==> src/rtl/keypad_digit_decoder_pkg.sv <==
// ============================================================================
// keypad_digit_decoder_pkg - shared FSM encoding and 7-segment glyph table
// Revision: 1.0
// ============================================================================
`default_nettype none

package keypad_digit_decoder_pkg;

  typedef enum logic [1:0] {
    ST_IDLE         = 2'd0,
    ST_PRESS_WAIT   = 2'd1,
    ST_HELD         = 2'd2,
    ST_RELEASE_WAIT = 2'd3
  } kdd_state_e;

  localparam logic [6:0] SEG_BLANK = 7'b1111111;

  // Active-low {g,f,e,d,c,b,a}; non-decimal codes render blank.
  function automatic logic [6:0] seg_pattern(input logic [3:0] digit);
    logic [6:0] pat;
    case (digit)
      4'd0:    pat = 7'b1000000;
      4'd1:    pat = 7'b1111001;
      4'd2:    pat = 7'b0100100;
      4'd3:    pat = 7'b0110000;
      4'd4:    pat = 7'b0011001;
      4'd5:    pat = 7'b0010010;
      4'd6:    pat = 7'b0000010;
      4'd7:    pat = 7'b1111000;
      4'd8:    pat = 7'b0000000;
      4'd9:    pat = 7'b0010000;
      default: pat = SEG_BLANK;
    endcase
    return pat;
  endfunction

endpackage

`default_nettype wire

==> src/rtl/keypad_digit_decoder_bcd_to_7seg.sv <==
// ============================================================================
// bcd_to_7seg - combinational BCD digit to active-low 7-segment decode
// Revision: 1.0
// ============================================================================
`default_nettype none

module bcd_to_7seg
  import keypad_digit_decoder_pkg::*;
(
  input  logic [3:0] digit_i,
  input  logic       blank_i,
  output logic [6:0] seg_o
);

  assign seg_o = blank_i ? SEG_BLANK : seg_pattern(digit_i);

endmodule

`default_nettype wire

==> src/rtl/keypad_digit_decoder.sv <==
// ============================================================================
// keypad_digit_decoder - debounced keypad to 4-digit BCD entry and 7-seg mux
// Revision: 1.0
// ============================================================================
`default_nettype none

module keypad_digit_decoder
  import keypad_digit_decoder_pkg::*;
#(
  parameter int DEBOUNCE_CYCLES = 16,
  parameter int REFRESH_DIV     = 1024
) (
  input  logic        clk,
  input  logic        rst,
  input  logic [3:0]  D,
  input  logic        V,
  input  logic        clr,
  output logic        key_strobe,
  output logic [3:0]  key_code,
  output logic        key_err,
  output logic [15:0] value,
  output logic [2:0]  digit_count,
  output logic [6:0]  seg,
  output logic [3:0]  an
);

  localparam int          RW       = $clog2(REFRESH_DIV);
  localparam logic [8:0]  DEB      = 9'(DEBOUNCE_CYCLES);
  localparam logic [RW-1:0] REF_LAST = RW'(REFRESH_DIV - 1);
  localparam bit          SINGLE   = (DEBOUNCE_CYCLES <= 1);

  logic        v_meta_q, v_sync_q;
  logic [3:0]  d_meta_q, d_sync_q;
  kdd_state_e  state_q, state_d;
  logic [7:0]  cnt_q, cnt_d;
  logic [3:0]  cand_q, cand_d;
  logic        accept;
  logic [8:0]  run_len, rel_len;

  logic        strobe_q, strobe_d, err_q, err_d;
  logic [3:0]  code_q, code_d;
  logic [15:0] value_q, value_d;
  logic [2:0]  count_q, count_d;

  logic [RW-1:0] rc_q, rc_d;
  logic [1:0]    slot_q, slot_d;
  logic [6:0]    seg_q, seg_d;
  logic [3:0]    digit_sel;
  logic          blank_sel;

  always_ff @(posedge clk) begin
    if (rst) begin
      v_meta_q <= 1'b0;
      v_sync_q <= 1'b0;
      d_meta_q <= 4'd0;
      d_sync_q <= 4'd0;
      state_q  <= ST_IDLE;
      cnt_q    <= 8'd0;
      cand_q   <= 4'd0;
      strobe_q <= 1'b0;
      err_q    <= 1'b0;
      code_q   <= 4'd0;
      value_q  <= 16'h0000;
      count_q  <= 3'd0;
      rc_q     <= '0;
      slot_q   <= 2'd0;
      seg_q    <= SEG_BLANK;
    end else begin
      v_meta_q <= V;
      v_sync_q <= v_meta_q;
      d_meta_q <= D;
      d_sync_q <= d_meta_q;
      state_q  <= state_d;
      cnt_q    <= cnt_d;
      cand_q   <= cand_d;
      strobe_q <= strobe_d;
      err_q    <= err_d;
      code_q   <= code_d;
      value_q  <= value_d;
      count_q  <= count_d;
      rc_q     <= rc_d;
      slot_q   <= slot_d;
      seg_q    <= seg_d;
    end
  end

  // A changed code restarts the stable-sample run at one.
  assign run_len = (d_sync_q == cand_q) ? ({1'b0, cnt_q} + 9'd1) : 9'd1;
  assign rel_len = {1'b0, cnt_q} + 9'd1;

  always_comb begin
    state_d = state_q;
    cnt_d   = cnt_q;
    cand_d  = cand_q;
    accept  = 1'b0;
    case (state_q)
      ST_IDLE: begin
        if (v_sync_q) begin
          cand_d = d_sync_q;
          cnt_d  = 8'd1;
          if (SINGLE) begin
            accept  = 1'b1;
            state_d = ST_HELD;
          end else begin
            state_d = ST_PRESS_WAIT;
          end
        end
      end
      ST_PRESS_WAIT: begin
        if (!v_sync_q) begin
          state_d = ST_IDLE;
        end else begin
          cand_d = d_sync_q;
          if (run_len >= DEB) begin
            accept  = 1'b1;
            state_d = ST_HELD;
          end else begin
            cnt_d = run_len[7:0];
          end
        end
      end
      ST_HELD: begin
        if (!v_sync_q) begin
          cnt_d   = 8'd1;
          state_d = SINGLE ? ST_IDLE : ST_RELEASE_WAIT;
        end
      end
      ST_RELEASE_WAIT: begin
        if (v_sync_q) begin
          state_d = ST_HELD;
        end else if (rel_len >= DEB) begin
          state_d = ST_IDLE;
        end else begin
          cnt_d = rel_len[7:0];
        end
      end
      default: state_d = ST_IDLE;
    endcase
  end

  always_comb begin
    strobe_d = accept;
    err_d    = accept && (cand_d > 4'd9);
    code_d   = accept ? cand_d : code_q;
    value_d  = value_q;
    count_d  = count_q;
    if (clr) begin
      value_d = 16'h0000;
      count_d = 3'd0;
    end else if (accept && (cand_d <= 4'd9)) begin
      value_d = {value_q[11:0], cand_d};
      if (count_q < 3'd4) count_d = count_q + 3'd1;
    end
  end

  // seg is decoded for the slot being entered so it lines up with an.
  always_comb begin
    rc_d   = rc_q + RW'(1);
    slot_d = slot_q;
    if (rc_q == REF_LAST) begin
      rc_d   = '0;
      slot_d = slot_q + 2'd1;
    end
    digit_sel = value_q[{slot_d, 2'b00} +: 4];
    blank_sel = ({1'b0, slot_d} >= count_q);
  end

  bcd_to_7seg u_bcd_to_7seg (
    .digit_i (digit_sel),
    .blank_i (blank_sel),
    .seg_o   (seg_d)
  );

  assign key_strobe  = strobe_q;
  assign key_code    = code_q;
  assign key_err     = err_q;
  assign value       = value_q;
  assign digit_count = count_q;
  assign seg         = seg_q;
  assign an          = ~(4'b0001 << slot_q);

endmodule

`default_nettype wire
==> config.mk <==
export PLATFORM = asap7
export DESIGN_NAME = keypad_digit_decoder
export DESIGN_NICKNAME = d
export VERILOG_FILES = /design/src/rtl/keypad_digit_decoder_pkg.sv /design/src/rtl/keypad_digit_decoder_bcd_to_7seg.sv /design/src/rtl/keypad_digit_decoder.sv
export SDC_FILE = /design/constraint.sdc
export NUM_CORES = 1
export LEC_CHECK = 0
export ABC_CLOCK_PERIOD_IN_PS = 1070
export BUFFER_PORTS_ARGS = -buffer_cell BUFx3_ASAP7_75t_R
export CAP_MARGIN = 20
export CORE_MARGIN = 0.5
export CORE_UTILIZATION = 63
export CORNER = WC
export CTS_CLUSTER_SIZE = 30
export DETAILED_ROUTE_END_ITERATION = 10
export GPL_TIMING_DRIVEN = 0
export PLACE_DENSITY_LB_ADDON = 0.3
export RECOVER_POWER = 100
export SLEW_MARGIN = 20
export SYNTH_ARGS = -nofsm -noshare
export SYNTH_HDL_FRONTEND = slang
export SYNTH_SLANG_ARGS = --single-unit
==> constraint.sdc <==
# times in ps, capacitances in fF
create_clock -name clk -period 1070 [get_ports clk]
set_input_delay 160.5 -clock clk [delete_from_list [all_inputs] [get_ports clk]]
set_output_delay 160.5 -clock clk [all_outputs]
set_load 1 [all_outputs]
Word-level counts from Yosys, hierarchy flattened --
Memories as Yosys holds them, arrays and structs flattened. A register that Yosys moved wholly into a read port is not among the register bits. Index checks and enable logic that the tools add are counted.
Operators by class: add/sub/neg operators 4, $mul 0, divide/modulo/power cells 0, magnitude comparators 6, eq/ne operators 13, shifts and indexed selects 2, mux-type cells 21, bitwise logic cells 1, reduce and logical (&&, ||, !) cells 10
Operator list (number):
- $mux 8 | 6
- $pmux 8 s4 | 1
- $ge 9x5->1 const B | 2
- $shiftx 16x5->4 | 1
- $mux 2 | 7
- $ne 2x2->1 const B | 6
- $add 10x1->10 const B | 1
- $eq 10x10->1 const B | 1
- $add 8x1->9 const B | 1
- $mux 9 | 1
- $mux 4 | 2
- $pmux 2 s4 | 1
- $reduce_or 2->1 | 4
- $ne 3x3->1 const B | 2
- $reduce_and 6->1 | 1
- $eq 2x2->1 const B | 2
- $eq 4x4->1 | 1
- $gt 4x4->1 const B | 1
- $le 4x4->1 const B | 1
- $not 4->4 | 1
- $reduce_and 4->1 | 1
- $shl 1x2->4 const A | 1
- $add 3x1->3 const B | 1
- $ge 2x3->1 | 1
- 7 further kinds | 10
Word-level totals: register bits after elaboration 61, latch bits 0, bits in writable memories 0, memory bits (read-only) 112, input bits 8, output and inout port bits 36, word-level logic and storage cells 72, memories kept 1
Memories:
- (no name shown) | depth 16, bits a word 7, rd ports 1, clocked after memory_dff 1, wr ports 0, line keypad_digit_decoder_pkg.sv:21 | case (digit)

Logic depth before layout (Yosys ltp) --
Gate-level depths: netlist (run 1).
word-level depth 8, mapped depth 11, depth with buffers taken out 8

Modules after synthesis --
A second synthesis (run 1) with hierarchy kept.
Unflattened totals: cell total of the unflattened synthesis 397, area total of the unflattened synthesis 49.674 sq um
Modules (own cells, without submodules):
- keypad_digit_decoder | times used 1, cells each 367, area an instance 47.108 sq um, sequential area each 19.829 sq um
- bcd_to_7seg | times used 1, cells each 30, area an instance 2.566 sq um, sequential area each 0.000 sq um

Worst setup path after synthesis (run 1) --
OpenSTA, ideal clock, no wires.
path type register to register, start point register rc_q[0], end point register seg_q[3], in the netlist seg[3], setup time 10.9 ps, arrival time 548.7 ps, data required time 1059.1 ps, setup slack 510.4 ps, cell stages (with the launch flop) 12, path buffers 3, period minus slack after synthesis 559.6 ps, cell sequence DFFHQNx1 > OR4x1 > BUFx6f > OR2x2 > BUFx6f > OA21x2 > OR4x1 > AO21x1 > BUFx6f > OR2x6 > AO21x1 > OR4x2
Between the ends: longest elaborated chain between the ends 4, elaborated cells on any way between the ends 5, those cells by class 1 x order compare; 1 x eq/ne; 1 x shift; 1 x mux; 1 x reduce/logical
RTL lines:
- from (decl) | line keypad_digit_decoder.sv:45 | logic [RW-1:0] rc_q, rc_d;
- from (signal assigned) | line keypad_digit_decoder.sv:81 | rc_q <= rc_d;
- $eq 10x10->1 (*) | line keypad_digit_decoder.sv:160 | if (rc_q == REF_LAST) begin
- $mux 2 (*) | line keypad_digit_decoder.sv:160
- parallel branches: the longest is 2 deep, another holds $shiftx 16x5->4
- to (decl) | line keypad_digit_decoder.sv:47 | logic [6:0] seg_q, seg_d;
Mark *: on every way between the ends. A chain may end at the register's enable or synchronous reset.

Worst setup path in the final report (run 1) --
Same ends and word-level chain as after synthesis.

==> summary.md, run 1 <==
| Metric | Value |
|---|---|
| Clock power share | 0.390 |
| VDD IR-drop max | approximately 0.00074 V |
| Finish-stage setup viols | 0 |
| Share of layout cells above drive strength 1 | 0.406 |
| Post-DR wirelength/cell | 1.55 um |
| Post-CTS Hold Buffers | 0 |
| Total CTS buffers | 9 |
| CP endpoint kind | flip-flop |
| Rows | 32 |
| First-pass GRT wire length | ~1.3 mm |
| Final hold violations | 0 |
| Synth unique cells | 33 |
| Worst setup SP type | flip-flop |
| Worst slack, placed | just under 500 ps |
| Iteration-0 DRC Markers | 79 |
| IO buf count | 42 |
| Area growth from synthesis to layout | 13.9% |
| Total power | around 110 uW |
| CTS Sinks | 68 |
| Placed insts | about 490 |
| 1st-pass router iterations | 4 |
| CTS root buf | BUFx2 |
| Grt total ovfl | 0 |
| # resized after CTS | 0 |
| Worst hold slack | approximately 61 ps |
| Net switching power | about 27 uW |
| Internal | between 80 and 90 uW |
| Starting Density | 0.643 |
| Avg Cell Area, Syn | about 0.13 um^2 |
| Relative slew slack | 0.630 |
| H-tree depth | 3 |
| Fmax achieved | between 1500 and 2000 MHz |
| Post-route ant nets | 0 |
| Antenna diodes | 0 |
| Worst Path Max Fanout | 9 |
| Syn Inst Count | between 300 and 400 |
| Required @ worst endpoint | ~1200 ps |
| Register area share after synthesis | 0.411 |
| Core ar. | about 75 um^2 |
| Drc violations | 0 |
| Total wire length | 783 um |
| Max_cap viols | 0 |
| Design area | 55.0 um^2 |
| Overall routing resource usage | 0.102 |
| HPWL Detailed | ~600 um |
| Final worst-path cycle share | 0.594 |
| Kind of critical path | reg -> reg |
| TNS Setup | 0 ps |
| Largest net degree at the start of global routing | 14 |
| Combinational fraction of design power | 0.053 |
| Syn_nets | between 300 and 400 |
| Setup bufs post-CTS | 0 |
| CTS clk-pin slew, worst paths | about 62 ps |
| Status | finished, final reports clean |
| DIE AREA | roughly 95 um^2 |
| Ys Warns | 1 |
| Post-synthesis cell area | between 40 and 50 um^2 |
| Tightest Pin Transition | 118 ps |
| Final Util | 0.732 |
| Clock latency on the worst-skew pair | between 90 and 100 ps |
| Final Skew | 11.0 ps |
| Routability congestion estimate | between 0.5 and 0.6 |
| Min Tclk post-route | roughly 640 ps |
| Switch share | 0.245 |
| Synth Register Bits | a little under 70 |
| Final #Nets | about 440 |
| Flop pwr share | 0.557 |
| Data arrival, critical path | roughly 730 ps |
| Worst-case clock buffer depth | 2 |
| Vias per cell | 6.64 |
| Final slew viol count | 0 |
| Cell Pwr Density | 1980 nW/um^2 |
| Die W | 9.76 um |
| LEAKAGE | 809 nW |
| Number of global-route vias before repair | roughly 3000 |
| Via count of the routed design | roughly 3400 |
| RSZ-0062 raised after global routing | no |
| Top Ports | 44 |
| Die height | 9.76 um |
| CTS tree | done |
| Placement Cell Area | 53.8 um^2 |
| Hold crit path type | reg -> reg |
| Non-filler cells, final | just over 500 |
| PnR worst setup slack | around 430 ps |
-- logic make-up (layout without fill, tap and decap cells) --
logic type               Yosys count  after routing  share of synthesized area
AND/OR/NAND/NOR                  122            122                      0.233
AO/OA/AOI/OAI                     91             91                      0.198
buffers and inverters             87            145                      0.110
flip-flops                        68             68                      0.411
XOR/XNOR                          14             14                     0.0465
adder cells (fa/ha/maj)            1              1                    0.00272
-- worst paths after layout --
kind	startpoint	end	slack (ps)	cells past startpoint
setup / recovery	rc_q[0]	seg[3]	434	11
hold / removal	d_meta_q[2]	d_sync_q[2]	61	1
setup reg to reg	rc_q[0]	seg[3]	434	11
hold reg to reg	d_meta_q[2]	d_sync_q[2]	61	1
-- sequential cells by signal, indices dropped and copies added, names as in the netlist --
name         cells
state_q          2
v_meta_q         1
key_err          1
cand_q           4
key_code         4
key_strobe       1
v_sync_q         1
slot_q           2
cnt_q            8
d_meta_q         4
value           16
rc_q            10
seg              7
digit_count      3
d_sync_q         4
-- routing by layer --
metal  vias to the layer above  wire length [um]  global-route usage
M1                        1376                 -                   -
M2                        1752               303               0.236
M3                         193               385               0.200
M4                          32                75              0.0342
M5                           0                19              0.0286
M6                           0                 0                   0
M7                           -                 0                   0
-- critical path: stages, from the launching register on --
cell,delay (ps)
DFFHQNx1,115
OR4x1,63
BUFx2,45
OR2x2,42
BUFx2,42
OA21x2,33
OR4x1,59
AO21x1,34
BUFx2,44
OR2x4,58
AO21x1,38
OR4x2,62
-- placed cells by master, fill, tap and decap left out, types with 2 or more instances in the layout --
master	count
OR2x4	2
BUFx3	8
XOR2x2	12
OR2x2	5
AND2x2	20
OAI22x1	2
AOI21x1	2
BUFx2	82
INVx1	47
AND4x1	4
OAI21x1	6
OA211x2	25
AO32x1	3
NAND2x1	17
INVx5	2
AO21x1	39
OA21x2	10
OR3x1	17
NOR2x1	17
XNOR2x2	2
NOR3x1	2
AND3x1	28
INVx3	2
OR4x2	2
OR4x1	6
DFFHQNx1	68
-- power by group through the flow --
stage                     logic, mW  registers, mW  clock network, mW
after floorplan             0.00481         0.0632                  0
after global placement      0.00577         0.0632                  0
after detailed placement    0.00583         0.0633                  0
after CTS                   0.00585         0.0607             0.0428
after global routing        0.00605         0.0608             0.0448
final                       0.00578         0.0607             0.0426
-- Yosys cell counts, drive strengths merged --
| library cell | count | share of area |
|---|---|---|
| NAND2 | 17 | 0.031 |
| OR2 | 7 | 0.015 |
| BUF | 40 | 0.066 |
| OAI22 | 2 | 0.0060 |
| NOR3 | 2 | 0.0066 |
| OA22 | 1 | 0.0030 |
| AO32 | 3 | 0.0072 |
| OA211 | 25 | 0.060 |
| XNOR2 | 2 | 0.0066 |
| OR3 | 17 | 0.031 |
| OA21 | 10 | 0.021 |
| MAJ | 1 | 0.0027 |
| AOI22 | 1 | 0.0030 |
| OAI21 | 6 | 0.014 |
| AND4 | 5 | 0.011 |
| OR4 | 8 | 0.018 |
| NOR2 | 17 | 0.031 |
| AND3 | 28 | 0.051 |
| AOI21 | 2 | 0.0048 |
| DFFHQN | 68 | 0.41 |
| AO21 | 39 | 0.071 |
| AOI221 | 1 | 0.0042 |
| AND2 | 20 | 0.036 |
| NAND3 | 1 | 0.0033 |
| AO221 | 1 | 0.0030 |
| XOR2 | 12 | 0.040 |
| INV | 47 | 0.043 |
-- cell type report --
cell class,instances,area [um^2]
Clock inverter,5,0.671
Inverter,47,2.06
Clock buffer,11,1.30
Timing Repair Buffer,42,3.18
Buffer,40,2.99
Sequential cell,68,19.8
Fill cell,382,20.1
Tap cell,64,1.87
Multi-Input combinational cell,228,23.1
Note: power is estimated with default switching activity, not from simulation.
==> run 2: changes to the inputs <==
--- a/config.mk
+++ b/config.mk
@@ -5,11 +5,12 @@
 export SDC_FILE = /design/constraint.sdc
 export NUM_CORES = 1
 export LEC_CHECK = 0
-export ABC_CLOCK_PERIOD_IN_PS = 1070
+export ABC_AREA = 1
+export ABC_CLOCK_PERIOD_IN_PS = 570
 export BUFFER_PORTS_ARGS = -buffer_cell BUFx3_ASAP7_75t_R
 export CAP_MARGIN = 20
 export CORE_MARGIN = 0.5
-export CORE_UTILIZATION = 63
+export CORE_UTILIZATION = 53
 export CORNER = WC
 export CTS_CLUSTER_SIZE = 30
 export DETAILED_ROUTE_END_ITERATION = 10
==> constraint.sdc (replaced) <==
# times in ps, capacitances in fF
create_clock -name clk -period 570 [get_ports clk]
set_input_delay 85.5 -clock clk [delete_from_list [all_inputs] [get_ports clk]]
set_output_delay 85.5 -clock clk [all_outputs]
set_load 1 [all_outputs]
==> summary.md, run 2 <==
| Metric | Value |
|---|---|
| Status | finished, final reports clean |
| Hold crit path type | in -> reg |
| Final slew viol count | 0 |
| Core ar. | about 89 um^2 |
| Via count of the routed design | just over 3000 |
| Most instantiated cells after synthesis | 68 x DFFHQNx1, 60 x INVx1, 47 x NOR2x1, 32 x NAND2x1 |
| TNS Setup | 0 ps |
| Vias per cell | 5.97 |
| Share of the synthesized area in the top cell type | 0.414 |
| Crit-path max cell delay | between 100 and 150 ps |
| CP Cell Sequence | NOR2x1 -> NAND2x1 -> NOR2x1 -> XOR2x2 -> AND3x1 -> AOI21x1 -> NAND3x1 -> BUFx3 -> NOR2x1 -> AOI211x1 |
| M4 wire len | between 30 and 40 um |
| PnR worst setup slack | approximately 23 ps |
| Max reg flops | 16 |
| Worst-case clock buffer depth | 2 |
| Antenna diodes | 0 |
| 1st-pass router iterations | 2 |
| Die W | 10.5 um |
| Count leader, synth | DFFHQNx1 |
| Total power | between 150 and 200 uW |
| First-pass GRT wire length | roughly 1.2 mm |
| Max_cap viols | 0 |
| Final worst-path cycle share | 0.960 |
| Relative slew slack | 0.614 |
| Grt total ovfl | 0 |
| Wire length on M2 | 310 um |
| Avg Cell Area, Syn | between 0.1 and 0.15 um^2 |
| Post-DR wirelength/cell | roughly 1.4 um |
| M3 routed WL | about 350 um |
| Syn Inst Count | approximately 370 |
| IO buf count | 43 |
| CTS Sinks | roughly 70 |
| Worst setup SP type | flip-flop |
| Final Skew | approximately 9.4 ps |
| CTS tree | done |
| Most common cell after layout, fill and taps aside | DFFHQNx1 |
| Synth Register Bits | between 60 and 70 |
| LEAKAGE | about 730 nW |
| Total CTS buffers | 9 |
| Fmax achieved | ~1800 MHz |
| Sequential cell area | around 20 um^2 |
| Non-filler cells, final | a little over 500 |
| Number of global-route vias before repair | 2927 |
| Starting Density | 0.537 |
| Cell Pwr Density | 3570 nW/um^2 |
| VDD IR-drop max | around 0.0015 V |
| Top Ports | 44 |
| CTS clk-pin slew, worst paths | about 50 ps |
| Design area | between 50 and 60 um^2 |
| Largest net degree at the start of global routing | 11 |
| Multi-input combinational cell area | between 20 and 25 um^2 |
| Tightest Pin Transition | about 120 ps |
| HPWL Detailed | 544 um |
| DIE AREA | between 100 and 150 um^2 |
| Rows | 35 |
| Worst hold slack | roughly 12 ps |
| Clock latency on the worst-skew pair | 94 ps |
| Final #Nets | 446 |
| Placed insts | slightly below 500 |
| Min Tclk post-route | about 550 ps |
| Drc violations | 0 |
| Placement Cell Area | 53.7 um^2 |
| Total wire length | 712 um |
| Critical path's slowest cell | DFFHQNx1 |
| Post-CTS Hold Buffers | 0 |
| Required @ worst endpoint | 637 ps |
| Syn_nets | 380 |
| Synth area leader | DFFHQNx1 |
| Data arrival, critical path | about 600 ps |
| H-tree depth | 3 |
| Most frequent cells in the layout | 68 x DFFHQNx1, 63 x BUFx2, 61 x INVx1 |
| Worst Path Max Fanout | 10 |
| Post-route ant nets | 0 |
| Final hold violations | 0 |
| Ys Warns | 1 |
| Final Util | 0.621 |
| Post-synthesis cell area | ~48 um^2 |
| Worst slack, placed | -5.10 ps |
| Dominant synthesized flop cell | DFFHQNx1 |
| Area contributors post-synth | DFFHQNx1 41%, NOR2x1 8.6%, AOI21x1 5.8% |
| Area growth from synthesis to layout | 15.8% |
| CP endpoint kind | flip-flop |
| Share of layout cells above drive strength 1 | 0.302 |
| Iteration-0 DRC Markers | 46 |
| Post-synth ARST share | 0 |
| Overall routing resource usage | 0.0853 |
| Synth unique cells | 26 |
| Kind of critical path | reg -> reg |
| Routability congestion estimate | approximately 0.56 |
| Finish-stage setup viols | 0 |
| CTS root buf | BUFx2 |
| Most common cell on crit path | NOR2x1 |
| Register area share after synthesis | 0.414 |
| Die height | roughly 11 um |
| Fillers | around 470 |
[run 2: changes by cell type in the layout (fill, tap and decap cells not counted), moves of 8 or more]
cell / delta
AO21x1: -15
NAND2x1: +15
BUFx2: -19
OA211x2: -25
OAI21x1: +8
NOR2x1: +31
INVx1: +14
AND3x1: -9
OR3x1: -15
AOI21x1: +22
[run 2: kinds of logic after synthesis]
group	share of synthesized area
buf+inv	0.0760
xor+xnor	0.0301
simple gates	0.291
compound gates	0.189
flops	0.414
[run 2: repair_timing]
| item | CTS | global route |
|---|---|---|
| resized for setup | 0 | 2 |
| setup buffers | 2 | 10 |
| setup endpoints to repair | 6 | 10 |
| pin swaps | 1 | 2 |
[run 2: worst paths after layout]
kind,start,to,slack [ps],cells past startpoint
worst min register to register,d_meta_q[2],d_sync_q[2],67,1
worst max-delay path,cnt_q[0],value[11],23,10
worst max register to register,cnt_q[0],value[11],23,10
worst min-delay path,V,v_meta_q,12,2
[run 2: power by group]
group / switching (mW) / total (mW) / internal, mW
Sequential: 0.00138 / 0.114 / 0.112
Clock: 0.0366 / 0.0735 / 0.0368
Combinational: 0.00581 / 0.0110 / 0.00469
Total: 0.0438 / 0.198 / 0.154
[run 2: metal layers]
layer	vias up	share of wire	global-route usage
M1	1297	-	-
M2	1618	0.44	0.199
M3	103	0.48	0.169
M4	25	0.052	0.0191
M5	0	0.027	0.0282
M6	0	0	0
M7	-	0	0
[run 2: worst max-delay path: cells and delay by family, from the launching register on]
| family | cells | cell delay, ps |
|---|---|---|
| AOI/OAI and AO/OA | 2 | 51 |
| xor gates and xnor gates | 1 | 60 |
| buffers and inverters | 1 | 72 |
| DFF | 1 | 101 |
| and+or+nand+nor | 6 | 234 |
[run 2: final cells by class]
type / instances / share of cell area
clock buffers: 13 / 0.0276
well taps: 70 / 0.0368
inverters: 64 / 0.0512
repair buffers: 55 / 0.0738
flip-flops and latches: 68 / 0.357
plain buffers: 8 / 0.0145
multi-input cells: 232 / 0.439
==> run 3: changes to the inputs <==
--- a/config.mk
+++ b/config.mk
@@ -9,8 +9,10 @@
 export ABC_CLOCK_PERIOD_IN_PS = 570
 export BUFFER_PORTS_ARGS = -buffer_cell BUFx3_ASAP7_75t_R
 export CAP_MARGIN = 20
+export CELL_PAD_IN_SITES_DETAIL_PLACEMENT = 1
+export CELL_PAD_IN_SITES_GLOBAL_PLACEMENT = 1
 export CORE_MARGIN = 0.5
-export CORE_UTILIZATION = 53
+export CORE_UTILIZATION = 42
 export CORNER = WC
 export CTS_CLUSTER_SIZE = 30
 export DETAILED_ROUTE_END_ITERATION = 10
==> summary.md, run 3 (synthesis gave the netlist of run 2 again) <==
| Metric | Value |
|---|---|
| Overall routing resource usage | 0.0793 |
| Iteration-0 DRC Markers | 35 |
| Final #Nets | ~440 |
| CTS root buf | BUFx4 |
| Final worst-path cycle share | 0.957 |
| Final slew viol count | 0 |
| Via count of the routed design | ~3000 |
| Final Skew | roughly 6.8 ps |
| Vias per cell | slightly below 6 |
| Placement Cell Area | 54.0 um^2 |
| Core ar. | 112 um^2 |
| Worst Path Max Fanout | 10 |
| CTS clk-pin slew, worst paths | roughly 35 ps |
| Routability congestion estimate | 0.529 |
| Final Util | 0.500 |
| Drc violations | 0 |
| VDD IR-drop max | about 0.0017 V |
| Placed insts | just under 500 |
| Post-route ant nets | 0 |
| TNS Setup | 0 ps |
| Top Ports | between 40 and 50 |
| M4 wire len | approximately 40 um |
| Starting Density | 0.428 |
| Rows | 39 |
| Post-DR wirelength/cell | approximately 1.6 um |
| CTS Sinks | 68 |
| Final hold violations | 0 |
| M3 routed WL | ~420 um |
| Cell Pwr Density | 3770 nW/um^2 |
| Grt total ovfl | 0 |
| 1st-pass router iterations | 4 |
| Status | finished, final reports clean |
| Most frequent cells in the layout | 68 x DFFHQNx1, 60 x INVx1, 52 x BUFx2 |
| Total power | 211 uW |
| Wire length on M2 | roughly 330 um |
| HPWL Detailed | between 600 and 700 um |
| Relative slew slack | 0.618 |
| Total wire length | 814 um |
| Clock latency on the worst-skew pair | between 90 and 100 ps |
| Fmax achieved | 1830 MHz |
| Post-CTS Hold Buffers | 0 |
| Data arrival, critical path | slightly above 600 ps |
| LEAKAGE | around 740 nW |
| RSZ-0062 raised after global routing | no |
| Finish-stage setup viols | 0 |
| Largest net degree at the start of global routing | 11 |
| Max reg flops | 16 |
| Antenna diodes | 0 |
| IO buf count | 43 |
| Die height | between 10 and 15 um |
| Total CTS buffers | 9 |
| Max_cap viols | 0 |
| CTS tree | done |
| H-tree depth | 3 |
| Die W | 11.7 um |
| CP endpoint kind | flip-flop |
| Non-filler cells, final | approximately 520 |
| Area growth from synthesis to layout | 16.8% |
| Min Tclk post-route | 546 ps |
| Worst-case clock buffer depth | 2 |
| Tightest Pin Transition | 122 ps |
| Design area | 56.0 um^2 |
| Kind of critical path | reg -> reg |
| Worst setup SP type | flip-flop |
| Most common cell after layout, fill and taps aside | DFFHQNx1 |
| Number of global-route vias before repair | 3096 |
| DIE AREA | ~140 um^2 |
| Hold crit path type | in -> reg |
| Required @ worst endpoint | between 600 and 700 ps |
| Share of layout cells above drive strength 1 | 0.301 |
| First-pass GRT wire length | about 1.4 mm |
==> run 3: final timing paths <==
kind                from           to  slack [ps]  depth (start not counted)
min reg2reg  d_meta_q[2]  d_sync_q[2]          71                          1
max           state_q[1]    value[14]          24                          9
min                 D[2]  d_meta_q[2]          21                          2
max reg2reg   state_q[1]    value[14]          24                          9
==> run 3: metal layers <==
| layer | track usage | share of wire | vias to the layer above |
|---|---|---|---|
| M5 | 0.0339 | 0.036 | 0 |
| M7 | 0 | 0 | - |
| M1 | - | - | 1293 |
| M4 | 0.0234 | 0.049 | 35 |
| M3 | 0.165 | 0.51 | 93 |
| M6 | 0 | 0 | 0 |
| M2 | 0.164 | 0.40 | 1591 |
==> run 3: area by class of cell <==
class                      instances  area, um^2
buffer                             8       0.802
tap                               78        2.27
sequential                        68        19.8
inverter                          64        2.87
multi-input combinational        232        24.4
fill                             777        56.0
clock buffer                      13        1.84
timing repair buffer              53        3.97
==> run 3: worst max-delay path: stages, from the launching register on <==
cell	delay, ps
DFFHQNx1	116
INVx1	43
NOR2x1	30
INVx1	35
OA21x2	55
AO21x1	44
NAND3x1	70
BUFx3	74
NOR2x1	27
AOI211x1	22
==> run 3: metrics by stage <==
stage	hold WS [ps]	worst slack (ps)
5_1_grt	12.8	4.29
3_3_place_gp	72.0	0.441
2_1_floorplan	71.7	35.5
6_report	20.5	24.4
3_5_place_dp	73.7	-4.74
4_1_cts	18.7	6.20
==> run 3: power by group <==
| part | switching [mW] | internal, mW |
|---|---|---|
| sequential | 0.00147 | 0.113 |
| combinational | 0.00590 | 0.00469 |
| clock | 0.0369 | 0.0487 |
| total | 0.0443 | 0.166 |
==> run 3: repair_timing <==
item / 4_1_cts / 5_1_grt
setup endpoints to repair: 3 / 9
setup buffers: 1 / 9
gates resized for setup: 0 / 2
pin swaps: 1 / 2
